==> src/rtl/accumulator_arbiter.sv <==
// Round-robin arbiter that shares one serial accumulator among r requesters.
// A granted requester's k words are parked on acc_din, the accumulator is
// kicked with a single acc_pl pulse, and the returned sum is handed back
// with a one-cycle ack (or a one-cycle err if the accumulator never finishes).
// All outputs are registered. Decisions are made on the next state so that
// each output is valid in the same cycle as the state that owns it.
module accumulator_arbiter #(
    parameter int m       = 4,
    parameter int n       = 2,
    parameter int k       = 4,
    parameter int r       = 4,
    parameter int TIMEOUT = 64
) (
    input  logic                      clk,
    input  logic                      rstn,
    input  logic [r-1:0]              req,
    input  logic [r*(m+n)*k-1:0]      req_data,
    output logic [r-1:0]              ack,
    output logic [r-1:0]              err,
    output logic [m+n+k-2:0]          result,
    output logic                      busy,
    output logic [$clog2(r)-1:0]      grant_id,
    output logic [(m+n)*k-1:0]        acc_din,
    output logic                      acc_pl,
    input  logic                      acc_ready,
    input  logic [m+n+k-2:0]          acc_sum
);

    localparam int WW = m + n;            // width of one input word
    localparam int DW = WW * k;           // width of one requester's job
    localparam int SW = m + n + k - 1;    // width of the accumulated sum
    localparam int GW = $clog2(r);        // width of a requester index
    localparam int CW = $clog2(TIMEOUT);  // holds 0 .. TIMEOUT-1

    typedef enum logic [2:0] {
        S_IDLE    = 3'd0,
        S_LOAD    = 3'd1,
        S_WAIT_LO = 3'd2,
        S_WAIT_HI = 3'd3,
        S_RESP    = 3'd4
    } state_t;

    state_t          state_q, state_d;
    logic [CW-1:0]   cnt_q, cnt_d;
    logic [GW-1:0]   ptr_q, ptr_d;
    logic [GW-1:0]   grant_q, grant_d;
    logic [DW-1:0]   din_q, din_d;
    logic [SW-1:0]   result_q, result_d;
    logic [r-1:0]    ack_q, ack_d;
    logic [r-1:0]    err_q, err_d;
    logic            pl_q, pl_d;
    logic            busy_q, busy_d;

    logic            any_req_s;
    logic [GW-1:0]   sel_s;
    logic            timeout_s;
    logic [r-1:0]    grant_onehot_s;
    logic [GW-1:0]   next_ptr_s;

    // Index of the requester found 'off' steps after the priority pointer, modulo r.
    function automatic logic [GW-1:0] rr_idx(input logic [GW-1:0] p, input int off);
        int t;
        t = (int'(p) + off) % r;
        return GW'(t);
    endfunction

    // One-hot decode of a requester index onto the r-bit ack/err vectors.
    function automatic logic [r-1:0] onehot(input logic [GW-1:0] idx);
        return r'(1'b1) << idx;
    endfunction

    assign any_req_s      = |req;
    assign grant_onehot_s = onehot(grant_q);
    assign next_ptr_s     = (grant_q == GW'(r - 1)) ? {GW{1'b0}} : grant_q + GW'(1);

    // Round-robin search: walk from ptr+r-1 down to ptr so the closest set bit to ptr wins.
    always_comb begin
        sel_s = ptr_q;
        for (int off = r - 1; off >= 0; off--) begin
            sel_s = req[rr_idx(ptr_q, off)] ? rr_idx(ptr_q, off) : sel_s;
        end
    end

    // State register.
    always_ff @(posedge clk or negedge rstn) begin
        if (!rstn) begin
            state_q <= S_IDLE;
        end else begin
            state_q <= state_d;
        end
    end

    // Next-state logic, including the wait-phase timeout abort.
    always_comb begin
        state_d   = state_q;
        timeout_s = 1'b0;
        case (state_q)
            S_IDLE: begin
                if (any_req_s) begin
                    state_d = S_LOAD;
                end else begin
                    state_d = S_IDLE;
                end
            end
            S_LOAD: begin
                state_d = S_WAIT_LO;
            end
            S_WAIT_LO: begin
                if (!acc_ready) begin
                    state_d = S_WAIT_HI;
                end else if (cnt_q == CW'(TIMEOUT - 1)) begin
                    state_d   = S_IDLE;
                    timeout_s = 1'b1;
                end else begin
                    state_d = S_WAIT_LO;
                end
            end
            S_WAIT_HI: begin
                if (acc_ready) begin
                    state_d = S_RESP;
                end else if (cnt_q == CW'(TIMEOUT - 1)) begin
                    state_d   = S_IDLE;
                    timeout_s = 1'b1;
                end else begin
                    state_d = S_WAIT_HI;
                end
            end
            S_RESP: begin
                state_d = S_IDLE;
            end
            default: begin
                state_d = S_IDLE;
            end
        endcase
    end

    // Output and datapath next values; pulses are keyed to the state being entered.
    always_comb begin
        cnt_d    = cnt_q;
        ptr_d    = ptr_q;
        grant_d  = grant_q;
        din_d    = din_q;
        result_d = result_q;
        ack_d    = {r{1'b0}};
        err_d    = {r{1'b0}};
        pl_d     = (state_d == S_LOAD);
        busy_d   = (state_d != S_IDLE);
        case (state_q)
            S_IDLE: begin
                if (any_req_s) begin
                    grant_d = sel_s;
                    din_d   = req_data[int'(sel_s)*DW +: DW];
                end else begin
                    grant_d = grant_q;
                    din_d   = din_q;
                end
            end
            S_LOAD: begin
                cnt_d = {CW{1'b0}};
            end
            S_WAIT_LO: begin
                if (!acc_ready) begin
                    cnt_d = cnt_q + CW'(1);
                end else if (timeout_s) begin
                    err_d = grant_onehot_s;
                    ptr_d = next_ptr_s;
                    cnt_d = {CW{1'b0}};
                end else begin
                    cnt_d = cnt_q + CW'(1);
                end
            end
            S_WAIT_HI: begin
                if (acc_ready) begin
                    result_d = acc_sum;
                    ack_d    = grant_onehot_s;
                end else if (timeout_s) begin
                    err_d = grant_onehot_s;
                    ptr_d = next_ptr_s;
                    cnt_d = {CW{1'b0}};
                end else begin
                    cnt_d = cnt_q + CW'(1);
                end
            end
            S_RESP: begin
                ptr_d = next_ptr_s;
            end
            default: begin
                cnt_d = {CW{1'b0}};
            end
        endcase
    end

    // Datapath and output registers; a mid-job reset simply drops the job.
    always_ff @(posedge clk or negedge rstn) begin
        if (!rstn) begin
            cnt_q    <= {CW{1'b0}};
            ptr_q    <= {GW{1'b0}};
            grant_q  <= {GW{1'b0}};
            din_q    <= {DW{1'b0}};
            result_q <= {SW{1'b0}};
            ack_q    <= {r{1'b0}};
            err_q    <= {r{1'b0}};
            pl_q     <= 1'b0;
            busy_q   <= 1'b0;
        end else begin
            cnt_q    <= cnt_d;
            ptr_q    <= ptr_d;
            grant_q  <= grant_d;
            din_q    <= din_d;
            result_q <= result_d;
            ack_q    <= ack_d;
            err_q    <= err_d;
            pl_q     <= pl_d;
            busy_q   <= busy_d;
        end
    end

    assign ack      = ack_q;
    assign err      = err_q;
    assign result   = result_q;
    assign busy     = busy_q;
    assign grant_id = grant_q;
    assign acc_din  = din_q;
    assign acc_pl   = pl_q;

endmodule
==> config.mk <==
export PLATFORM = asap7
export DESIGN_NAME = accumulator_arbiter
export DESIGN_NICKNAME = d
export VERILOG_FILES = /design/src/rtl/accumulator_arbiter.sv
export SDC_FILE = /design/constraint.sdc
export NUM_CORES = 1
export LEC_CHECK = 0
export BUFFER_PORTS_ARGS = -buffer_cell BUFx4_ASAP7_75t_R
export CAP_MARGIN = 0
export CORE_MARGIN = 1
export CORE_UTILIZATION = 50
export CORNER = BC
export CTS_CLUSTER_DIAMETER = 8
export DETAILED_ROUTE_END_ITERATION = 16
export PLACE_DENSITY = 0.84
export SYNTH_ARGS = -nofsm -noshare
export SYNTH_HDL_FRONTEND = slang
export SYNTH_SLANG_ARGS = --single-unit
==> constraint.sdc <==
# times in ps, capacitances in fF
create_clock -name clk -period 250 [get_ports clk]
set_input_delay 37.5 -clock clk [delete_from_list [all_inputs] [get_ports clk]]
set_output_delay 37.5 -clock clk [all_outputs]
set_load 1 [all_outputs]
==> impl_metrics.json, run 1 <==
{
  "grt_pass1_wl_mm": 2.237,
  "reg2reg_slack_ps": 17,
  "drcViolationCount": 0,
  "synth-simple-area-share_pct": 14.19,
  "p_seq_share_pct": 29.5,
  "drv_slew": 0,
  "cts_resized": 0,
  "use_m4_pct": 3.439,
  "p_leak_nw": 40.79,
  "slew_headroom_pct": 63.80,
  "hold_class": "in -> async",
  "postCtsSetupBuffers": 0,
  "ys_ff_latch": 56,
  "crit_required_ps": 282,
  "drtIter0Drc": 138,
  "synthArstFlopShare_pct": 100.0,
  "h-tree-depth": 2,
  "worstSetupPathType": "reg -> reg",
  "crit_fanout": 9,
  "tns_ps": 0,
  "fp.dieW_um": 12.89,
  "syn2layout_area_growth_pct": 33.88,
  "ant_nets": 0,
  "timing.final.ws_setup_ps": 16.76,
  "rsz0062_at_grt": "false",
  "drive_gt1_share_pct": 49.28,
  "status": "finished clean",
  "groute.usage.overall_pct": 10.26,
  "r2r_start": "ptr_q[1]$_DFFE_PN0P_",
  "cap_viol_max_count": 0,
  "nNetsFinal": 736,
  "synthCells": 429,
  "core_um2": 117.2,
  "io_pins": 157,
  "die_area_um2": 166.2,
  "root_buffer": "BUFx4",
  "clkLatencyLatePin_ps": 46,
  "worst_setup_path_end_kind": "register",
  "yosys.area_share.adder_pct": 0.2213,
  "synth_cell_types": 33,
  "rows": 40,
  "die_y_um": 12.89,
  "seq_area_frac_synth_pct": 35.80,
  "p_sw_mw": 0.8741,
  "p_per_area_nw_per_um2": 27350,
  "clock_skew_ps": 3.316,
  "synth_xor_area_share_pct": 1.082,
  "dp_slack_ps": 22.87,
  "p_int_mw": 1.297,
  "worst_ir_drop_vdd_mv": 10.52,
  "diodes": 0,
  "combPwrFrac_pct": 62.2,
  "grt-busiest-layer": "M2",
  "synth_comb_area_leader": "compound AO/OA/AOI/OAI gates",
  "vias": 4967,
  "finalHoldViolations": 0,
  "grt_max_degree": 57,
  "synth.avg_cell_area_um2": 0.1382,
  "worstPathArrival_ps": 265,
  "drt_pre_antenna_iters": 4,
  "worstMarginPinSlew_ps": 115.8,
  "wl_per_cell_um": 2.003,
  "synth_ff_type": "DFFASRHQNx1",
  "routed_wirelength_mm": 1.412,
  "start_util_pct": 50.58,
  "clkTransAtPathRegs_ps": 24,
  "final.period_utilization_pct": 93.29,
  "globalRoutem3Util_pct": 20.62,
  "synth-compound-area-share_pct": 38.78,
  "netlist_area_um2": 59.30,
  "gp_congestion": 0.5701,
  "fin_crit_ps": 233.2,
  "grt_pass1_vias": 4818,
  "m2_usage_pct": 22.47,
  "cp-start-kind": "register",
  "switching_share_pct": 40.26,
  "numCtsBuffers": 5,
  "clkPwrFrac_pct": 8.3,
  "synth_warnings": 1,
  "synth_top_area_share_pct": 35.80,
  "hpwl_mm": 1.146,
  "numPortBuffers": 156,
  "yosysTopAreaCell": "DFFASRHQNx1",
  "synth.area.top_cells": "DFFASRHQNx1 (36%), OA211x2 (8.5%), OA21x2 (6.2%)",
  "clockBufferDepth": 2,
  "tritoncts": "built",
  "grt-ovfl-total": 0,
  "r2r_end": "acc_din[2]$_DFFE_PN0P_",
  "cts_hold_buf": 0,
  "fmax_mhz": 4288,
  "via_per_inst": 7.045,
  "r2r_cells": 6,
  "setup_viol": 0,
  "synth_common_cells": "DFFASRHQNx1 (56), INVx1 (56), OA211x2 (43), OA21x2 (36), BUFx2 (31)",
  "cts.sinks": 56
}
## cell type report
cell class | count | area, µm²
Tap cell | 80 | 2.333
Timing Repair Buffer | 174 | 17.61
Fill cell | 630 | 37.84
Tie cell | 56 | 2.449
Sequential cell | 56 | 21.23
Clock inverter | 3 | 0.5395
Inverter | 57 | 2.537
Clock buffer | 5 | 0.5103
Multi-Input combinational cell | 274 | 32.18
## power by group through the flow
stage | Sequential (mW) | Combinational, mW | Clock (mW)
after floorplan | 0.608 | 1.04 | 0
after global placement | 0.647 | 1.33 | 0
after detailed placement | 0.649 | 1.35 | 0
after CTS | 0.640 | 1.35 | 0.182
after global routing | 0.649 | 1.40 | 0.192
final | 0.640 | 1.35 | 0.181
## cells in the final DEF (no fill, tap or decap), types with 2 or more instances in the layout
cell type    Yosys  routed
OA21x2          36      36
AOI211x1        14      14
AND2x2          25      25
BUFx6f           3       2
AOI21x1         16      16
AO211x2         11      11
AO21x1          26      26
INVx1           56      56
TIEHIx1          1      56
OR3x1            8       8
OR4x1            4       4
XOR2x2           2       2
BUFx3            7      16
AND3x1          19      19
OAI21x1          3       3
INVx4            1       2
OA211x2         43      43
AO221x1         10      10
AOI221x1        14      14
AO32x1           3       3
DFFASRHQNx1     56      56
NOR3x1           2       2
OR2x2            3       3
NAND2x1          4       4
XNOR2x2          2       2
NOR2x1          23      23
BUFx4            0     161
## sequential cells by signal, summed over array words and instances, names as in the netlist
name      cells
busy          1
cnt_q         6
ptr_q         2
acc_din      24
grant_id      2
ack           4
state_q       3
result        9
err           4
acc_pl        1
## worst max path at each step
stage	start	endpoint	slack, ps	depth (start not counted)
floorplan	state_q[0]$_DFF_PN0_	acc_din[18]$_DFFE_PN0P_	49	9
global placement	req[2]	acc_din[17]$_DFFE_PN0P_	26	7
detailed placement	req[2]	acc_din[17]$_DFFE_PN0P_	23	7
CTS	state_q[1]$_DFF_PN0_	acc_din[5]$_DFFE_PN0P_	19	7
global route	ptr_q[1]$_DFFE_PN0P_	acc_din[2]$_DFFE_PN0P_	11	6
finish	ptr_q[1]$_DFFE_PN0P_	acc_din[2]$_DFFE_PN0P_	17	6
## critical path, cell delays in order, from the launching register on
cell and delay [ps]:
DFFASRHQNx1 64, OR3x1 27, OA211x2 32, OAI21x1 37, BUFx3 28, AOI211x1 12, AOI221x1 16
## logic make-up (layout without fill, tap and decap cells)
logic type / Yosys count / count (layout)
AO/OA/AOI/OAI: 177 / 177
buffers and inverters: 98 / 239
AND/OR/NAND/NOR: 92 / 92
flip-flops: 56 / 56
XOR/XNOR: 4 / 4
adder cells (fa/ha/maj): 1 / 1
other: 1 / 56
## stage by stage
step                instance area (µm²)  hold WS [ps]  utilization (%)  total power, mW  instances
floorplan                         61.70         20.60                -            1.644        484
global placement                  78.34         40.61            66.83            1.972        697
detailed placement                78.34         40.71            66.83            1.995        697
CTS                               79.39         5.828            67.72            2.170        705
global route                      79.39         4.157            67.72            2.244        705
finish                            79.39         1.376            67.72            2.171        705
## metal layers
layer	part of all wire, %	vias up	routed length [µm]
M3	48	387	677
M1	-	1864	-
M5	5.7	0	81
M2	33	2628	461
M6	0	0	0
M4	14	88	191
M7	0	-	0
(Power assumes the default switching activity.)
==> run 2, diff against run 1 <==
Settings changed: REMOVE_ABC_BUFFERS set to 1.
==> run 2 against run 1 <==
Against the previous run: the run now ends with hold timing unresolved; first-iteration DRC count increased by 6.5%; design area decreased by 0.50%; flip-flop and latch count unchanged; count of clock-buffer cells in the layout increased by 2; core utilization decreased by 0.34 points; register-to-register slack improved by 2 ps.
==> impl_metrics.json, run 2 (synthesized netlist as in run 1, its figures left out) <==
{
  "status": "finished, violations left",
  "violations": "hold timing",
  "fin_crit_ps": 231.3,
  "finalHoldViolations": 5,
  "most-common-layout-cells": "BUFx4 (161), INVx1 (56), DFFASRHQNx1 (56), TIEHIx1 (56), OA211x2 (43)",
  "drv_slew": 0,
  "drtIter0Drc": 147,
  "h-tree-depth": 2,
  "drcViolationCount": 0,
  "layout_commonest_cell": "BUFx4",
  "switching_share_pct": 39.50,
  "gp_congestion": 0.5542,
  "dp.cells": 695,
  "p_per_area_nw_per_um2": 27470,
  "dp_slack_ps": 29.48,
  "cts_resized": 0,
  "vias": 5009,
  "wl_per_cell_um": 2.054,
  "clkLatencyLatePin_ps": 45,
  "fmax_mhz": 4323,
  "reg2reg_slack_ps": 19,
  "r2r_start": "ptr_q[0]$_DFFE_PN0P_",
  "root_buffer": "BUFx4",
  "clkTransAtPathRegs_ps": 24,
  "combPwrFrac_pct": 61.5,
  "numCtsBuffers": 5,
  "start_util_pct": 50.58,
  "cts_hold_buf": 0,
  "io_pins": 157,
  "postCtsSetupBuffers": 0,
  "cts.sinks": 56,
  "grt_max_degree": 57,
  "rows": 40,
  "worstPathArrival_ps": 272,
  "grt_pass1_vias": 4675,
  "crit_fanout": 38,
  "hpwl_mm": 1.132,
  "p_seq_share_pct": 29.8,
  "worstMarginPinSlew_ps": 150.9,
  "rsz0062_at_grt": "false",
  "fillCellCount": 602,
  "worstSetupPathType": "reg -> reg",
  "hold_class": "in -> async",
  "core_um2": 117.2,
  "syn2layout_area_growth_pct": 33.22,
  "numPortBuffers": 156,
  "ant_nets": 0,
  "grt-ovfl-total": 0,
  "die_area_um2": 166.2,
  "groute.usage.overall_pct": 10.23,
  "grt_pass1_wl_mm": 2.243,
  "crit_required_ps": 290,
  "clockBufferDepth": 2,
  "p_leak_nw": 40.60,
  "slew_headroom_pct": 52.83,
  "nNetsFinal": 734,
  "largest_register_ffs": 24,
  "setup_viol": 0,
  "drive_gt1_share_pct": 49.12,
  "p_sw_mw": 0.8573,
  "via_per_inst": 7.125,
  "fin_total_pwr_mw": 2.170,
  "drt_pre_antenna_iters": 4,
  "clock_skew_ps": 4.343,
  "r2r_end": "acc_din[17]$_DFFE_PN0P_",
  "fin_hold_ws_ps": -4.967,
  "worst_setup_path_end_kind": "register",
  "fp.dieW_um": 12.89,
  "diodes": 0,
  "r2r_cells": 6,
  "worst_ir_drop_vdd_mv": 10.56,
  "cap_viol_max_count": 0,
  "timing.final.ws_setup_ps": 18.67,
  "tritoncts": "built",
  "final_cells": 703,
  "clkPwrFrac_pct": 8.6,
  "p_int_mw": 1.313,
  "final.period_utilization_pct": 92.53,
  "routed_wirelength_mm": 1.444,
  "die_y_um": 12.89,
  "cp-start-kind": "register"
}
[run 2: per-stage QoR]
step                      util, %  area (µm²)  TNS (ps)
after floorplan                 -       58.39     -4718
after global placement      66.63       78.11         0
after detailed placement    66.63       78.11         0
after CTS                   67.39       78.99         0
after global routing        67.39       78.99         0
final                       67.39       78.99         0
[run 2: how the worst max path moves through the flow]
stage / to / slack (ps) / startpoint / cells after the start
2_1_floorplan: acc_din[10]$_DFFE_PN0P_ / -195 / ptr_q[1]$_DFFE_PN0P_ / 4
3_3_place_gp: acc_din[22]$_DFFE_PN0P_ / 33 / ptr_q[0]$_DFFE_PN0P_ / 6
3_5_place_dp: acc_din[5]$_DFFE_PN0P_ / 29 / ptr_q[0]$_DFFE_PN0P_ / 6
4_1_cts: acc_din[5]$_DFFE_PN0P_ / 24 / ptr_q[0]$_DFFE_PN0P_ / 6
5_1_grt: acc_din[22]$_DFFE_PN0P_ / 16 / ptr_q[0]$_DFFE_PN0P_ / 6
6_report: acc_din[17]$_DFFE_PN0P_ / 19 / ptr_q[0]$_DFFE_PN0P_ / 6
[run 2: worst max-delay path, cell delays in order (launching register included)]
cell and delay [ps]:
DFFASRHQNx1 64, OR3x1 23, NAND2x1 11, BUFx3 25, OA211x2 45, AO211x2 16
OA211x2 25
[run 2: final cells by class]
class	count	area (µm²)	share of cell area, %
Tie cell	56	2.449	3.101
Multi-Input combinational cell	274	32.18	40.73
Timing Repair Buffer	172	17.38	22.00
Clock buffer	7	0.8165	1.034
Inverter	57	2.537	3.212
Tap cell	80	2.333	2.953
Clock inverter	1	0.07290	0.09229
Sequential cell	56	21.23	26.87
[run 2: power groups by stage]
stage	sequential [mW]	combinational [mW]	clock, mW
floorplan	0.647	0.923	0
global placement	0.652	1.32	0
detailed placement	0.655	1.33	0
CTS	0.646	1.34	0.189
global route	0.655	1.39	0.197
finish	0.648	1.34	0.187
[run 2: per-layer routing]
| layer | track usage [%] | wire length [µm] | vias to the layer above |
|---|---|---|---|
| M1 | - | - | 1860 |
| M2 | 23.14 | 462 | 2659 |
| M3 | 20.68 | 705 | 380 |
| M4 | 2.333 | 176 | 110 |
| M5 | 3.925 | 100 | 0 |
| M6 | 0 | 0 | 0 |
| M7 | 0 | 0 | - |
==> run 3, diff against run 2 <==
==> constraint.sdc (replaced) <==
# times in ps, capacitances in fF
create_clock -name clk -period 250 [get_ports clk]
set_input_delay 0 -clock clk [delete_from_list [all_inputs] [get_ports clk]]
set_output_delay 0 -clock clk [all_outputs]
set_load 1 [all_outputs]
==> run 3 against run 2 <==
Against the previous run: the run now ends clean; highest routed layer unchanged; design area rose by 11%; hold slack improved by 6.0 ps; total power rose by 9.6%; critical path depth rose by 2; largest cell class unchanged; routed wire length is 21% higher; first-iteration DRC count is 18% higher; critical path type unchanged; via count grew 14%; register-to-register slack got worse by 13 ps.
==> impl_metrics.json, run 3 (synthesized netlist as in run 1, its figures left out) <==
{
  "hpwl_mm": 1.143,
  "groute.usage.overall_pct": 12.67,
  "grt-ovfl-total": 0,
  "cp_num_buf_inv": 3,
  "fin_total_pwr_mw": 2.380,
  "hold_class": "in -> reg",
  "diodes": 0,
  "numCtsBuffers": 5,
  "tns_ps": 0,
  "drt_pre_antenna_iters": 5,
  "die_y_um": 12.89,
  "timing.final.ws_setup_ps": 5.434,
  "cts.sinks": 56,
  "grt_max_degree": 57,
  "wl_per_cell_um": 2.119,
  "largest_register_ffs": 24,
  "drive_gt1_share_pct": 57.45,
  "rsz0062_at_grt": "false",
  "clock_skew_ps": 3.896,
  "crit_top_cell": "BUFx2",
  "cap_viol_max_count": 0,
  "drtIter0Drc": 173,
  "worstMarginPinSlew_ps": 183.8,
  "fmax_mhz": 4089,
  "crit_fanout": 13,
  "grt_pass1_vias": 5594,
  "syn2layout_area_growth_pct": 48.34,
  "grt_pass1_wl_mm": 2.730,
  "hold_start": "req_data[69]",
  "dp_slack_ps": 30.81,
  "vias": 5731,
  "cp-start-kind": "register",
  "r2r_start": "ptr_q[1]$_DFFE_PN0P_",
  "h-tree-depth": 2,
  "stdcell_area_um2": 87.96,
  "finalHoldViolations": 0,
  "m3_wirelength_um": 919,
  "nNetsFinal": 856,
  "crit_chain": "OR3x1 > OA211x2 > OAI21x1 > BUFx3 > AOI211x1 > BUFx2 > AOI221x1 > BUFx2",
  "routed_wirelength_mm": 1.748,
  "root_buffer": "BUFx4",
  "slew_headroom_pct": 42.55,
  "p_leak_nw": 46.20,
  "start_util_pct": 50.58,
  "fin_crit_ps": 244.6,
  "cpLargestDelayFamily": "compound AO/OA/AOI/OAI gates",
  "clkLatencyLatePin_ps": 46,
  "p_per_area_nw_per_um2": 27050,
  "crit_start": "ptr_q[1]$_DFFE_PN0P_",
  "final.period_utilization_pct": 97.83,
  "fp.dieW_um": 12.89,
  "most-common-layout-cells": "BUFx4 (161), BUFx2 (121), INVx1 (56), DFFASRHQNx1 (56), TIEHIx1 (56)",
  "ant_nets": 0,
  "wl_m4_um": 213,
  "setup_viol": 0,
  "die_area_um2": 166.2,
  "wl_m2_um": 507,
  "gp_congestion": 0.5366,
  "worstPathArrival_ps": 278,
  "worstSetupPathType": "reg -> reg",
  "numPortBuffers": 156,
  "drv_slew": 0,
  "post_dp_cell_area_um2": 78.02,
  "core_um2": 117.2,
  "clockBufferDepth": 2,
  "worst_ir_drop_vdd_mv": 12.12,
  "dp.cells": 694,
  "clkTransAtPathRegs_ps": 24,
  "drcViolationCount": 0,
  "worst_setup_path_end_kind": "register",
  "crit_required_ps": 284,
  "rows": 40,
  "slowest_delay_ps": 62,
  "io_pins": 157,
  "tritoncts": "built",
  "via_per_inst": 6.947,
  "status": "finished clean",
  "layout_commonest_cell": "BUFx4",
  "crit_slowest_cell": "DFFASRHQNx1",
  "final_cells": 825
}
## run 3: stage by stage
| step | util, % | hold WS [ps] |
|---|---|---|
| 2_1_floorplan | - | -16.90 |
| 3_3_place_gp | 66.55 | 20.36 |
| 3_5_place_dp | 66.55 | 20.53 |
| 4_1_cts | 74.89 | 0.03181 |
| 5_1_grt | 75.04 | 0.2200 |
| 6_report | 75.04 | 0.9986 |
## run 3: final timing paths
path / slack [ps] / cells past startpoint / endpoint
max: 5 / 8 / acc_din[20]$_DFFE_PN0P_
min: 1 / 4 / acc_din[21]$_DFFE_PN0P_
max reg2reg: 5 / 8 / acc_din[20]$_DFFE_PN0P_
min reg2reg: 43 / 1 / cnt_q[5]$_DFFE_PN0P_
max in group asynchronous: 198 / 3 / acc_din[15]$_DFFE_PN0P_
min in group asynchronous: 16 / 3 / cnt_q[3]$_DFFE_PN0P_
## run 3: power by group
group | switching [mW] | leakage, nW | internal [mW]
combinational | 0.692 | 39.1 | 0.843
sequential | 0.130 | 6.37 | 0.516
clock | 0.117 | 0.772 | 0.0825
## run 3: tightest hold or removal path, stage by stage
cell and delay (ps):
BUFx2 10, BUFx4 17, AO21x1 16, AO211x2 16
## run 3: area by class of cell
cell class | instances | area [µm²]
Clock buffer | 6 | 0.7436
Clock inverter | 2 | 0.2041
Fill cell | 492 | 29.26
Inverter | 57 | 2.537
Multi-Input combinational cell | 274 | 32.18
Sequential cell | 56 | 21.23
Tap cell | 80 | 2.333
Tie cell | 56 | 2.449
Timing Repair Buffer | 294 | 26.29
## run 3: timing repair
item,4_1_cts,5_1_grt
hold buffers,121,0
hold endpoints to repair,91,0
gates resized for setup,0,0
setup buffers,0,2
endpoints found under the setup margin,0,7
## run 3: routing by layer
metal  vias to the layer above  part of all wire (%)  GRT usage (%)
M4                         121                    12          3.006
M1                        2104                     -              -
M3                         514                    53          28.20
M2                        2992                    29          25.89
M7                           -                     0              0
M5                           0                   6.1          4.373
M6                           0                     0              0
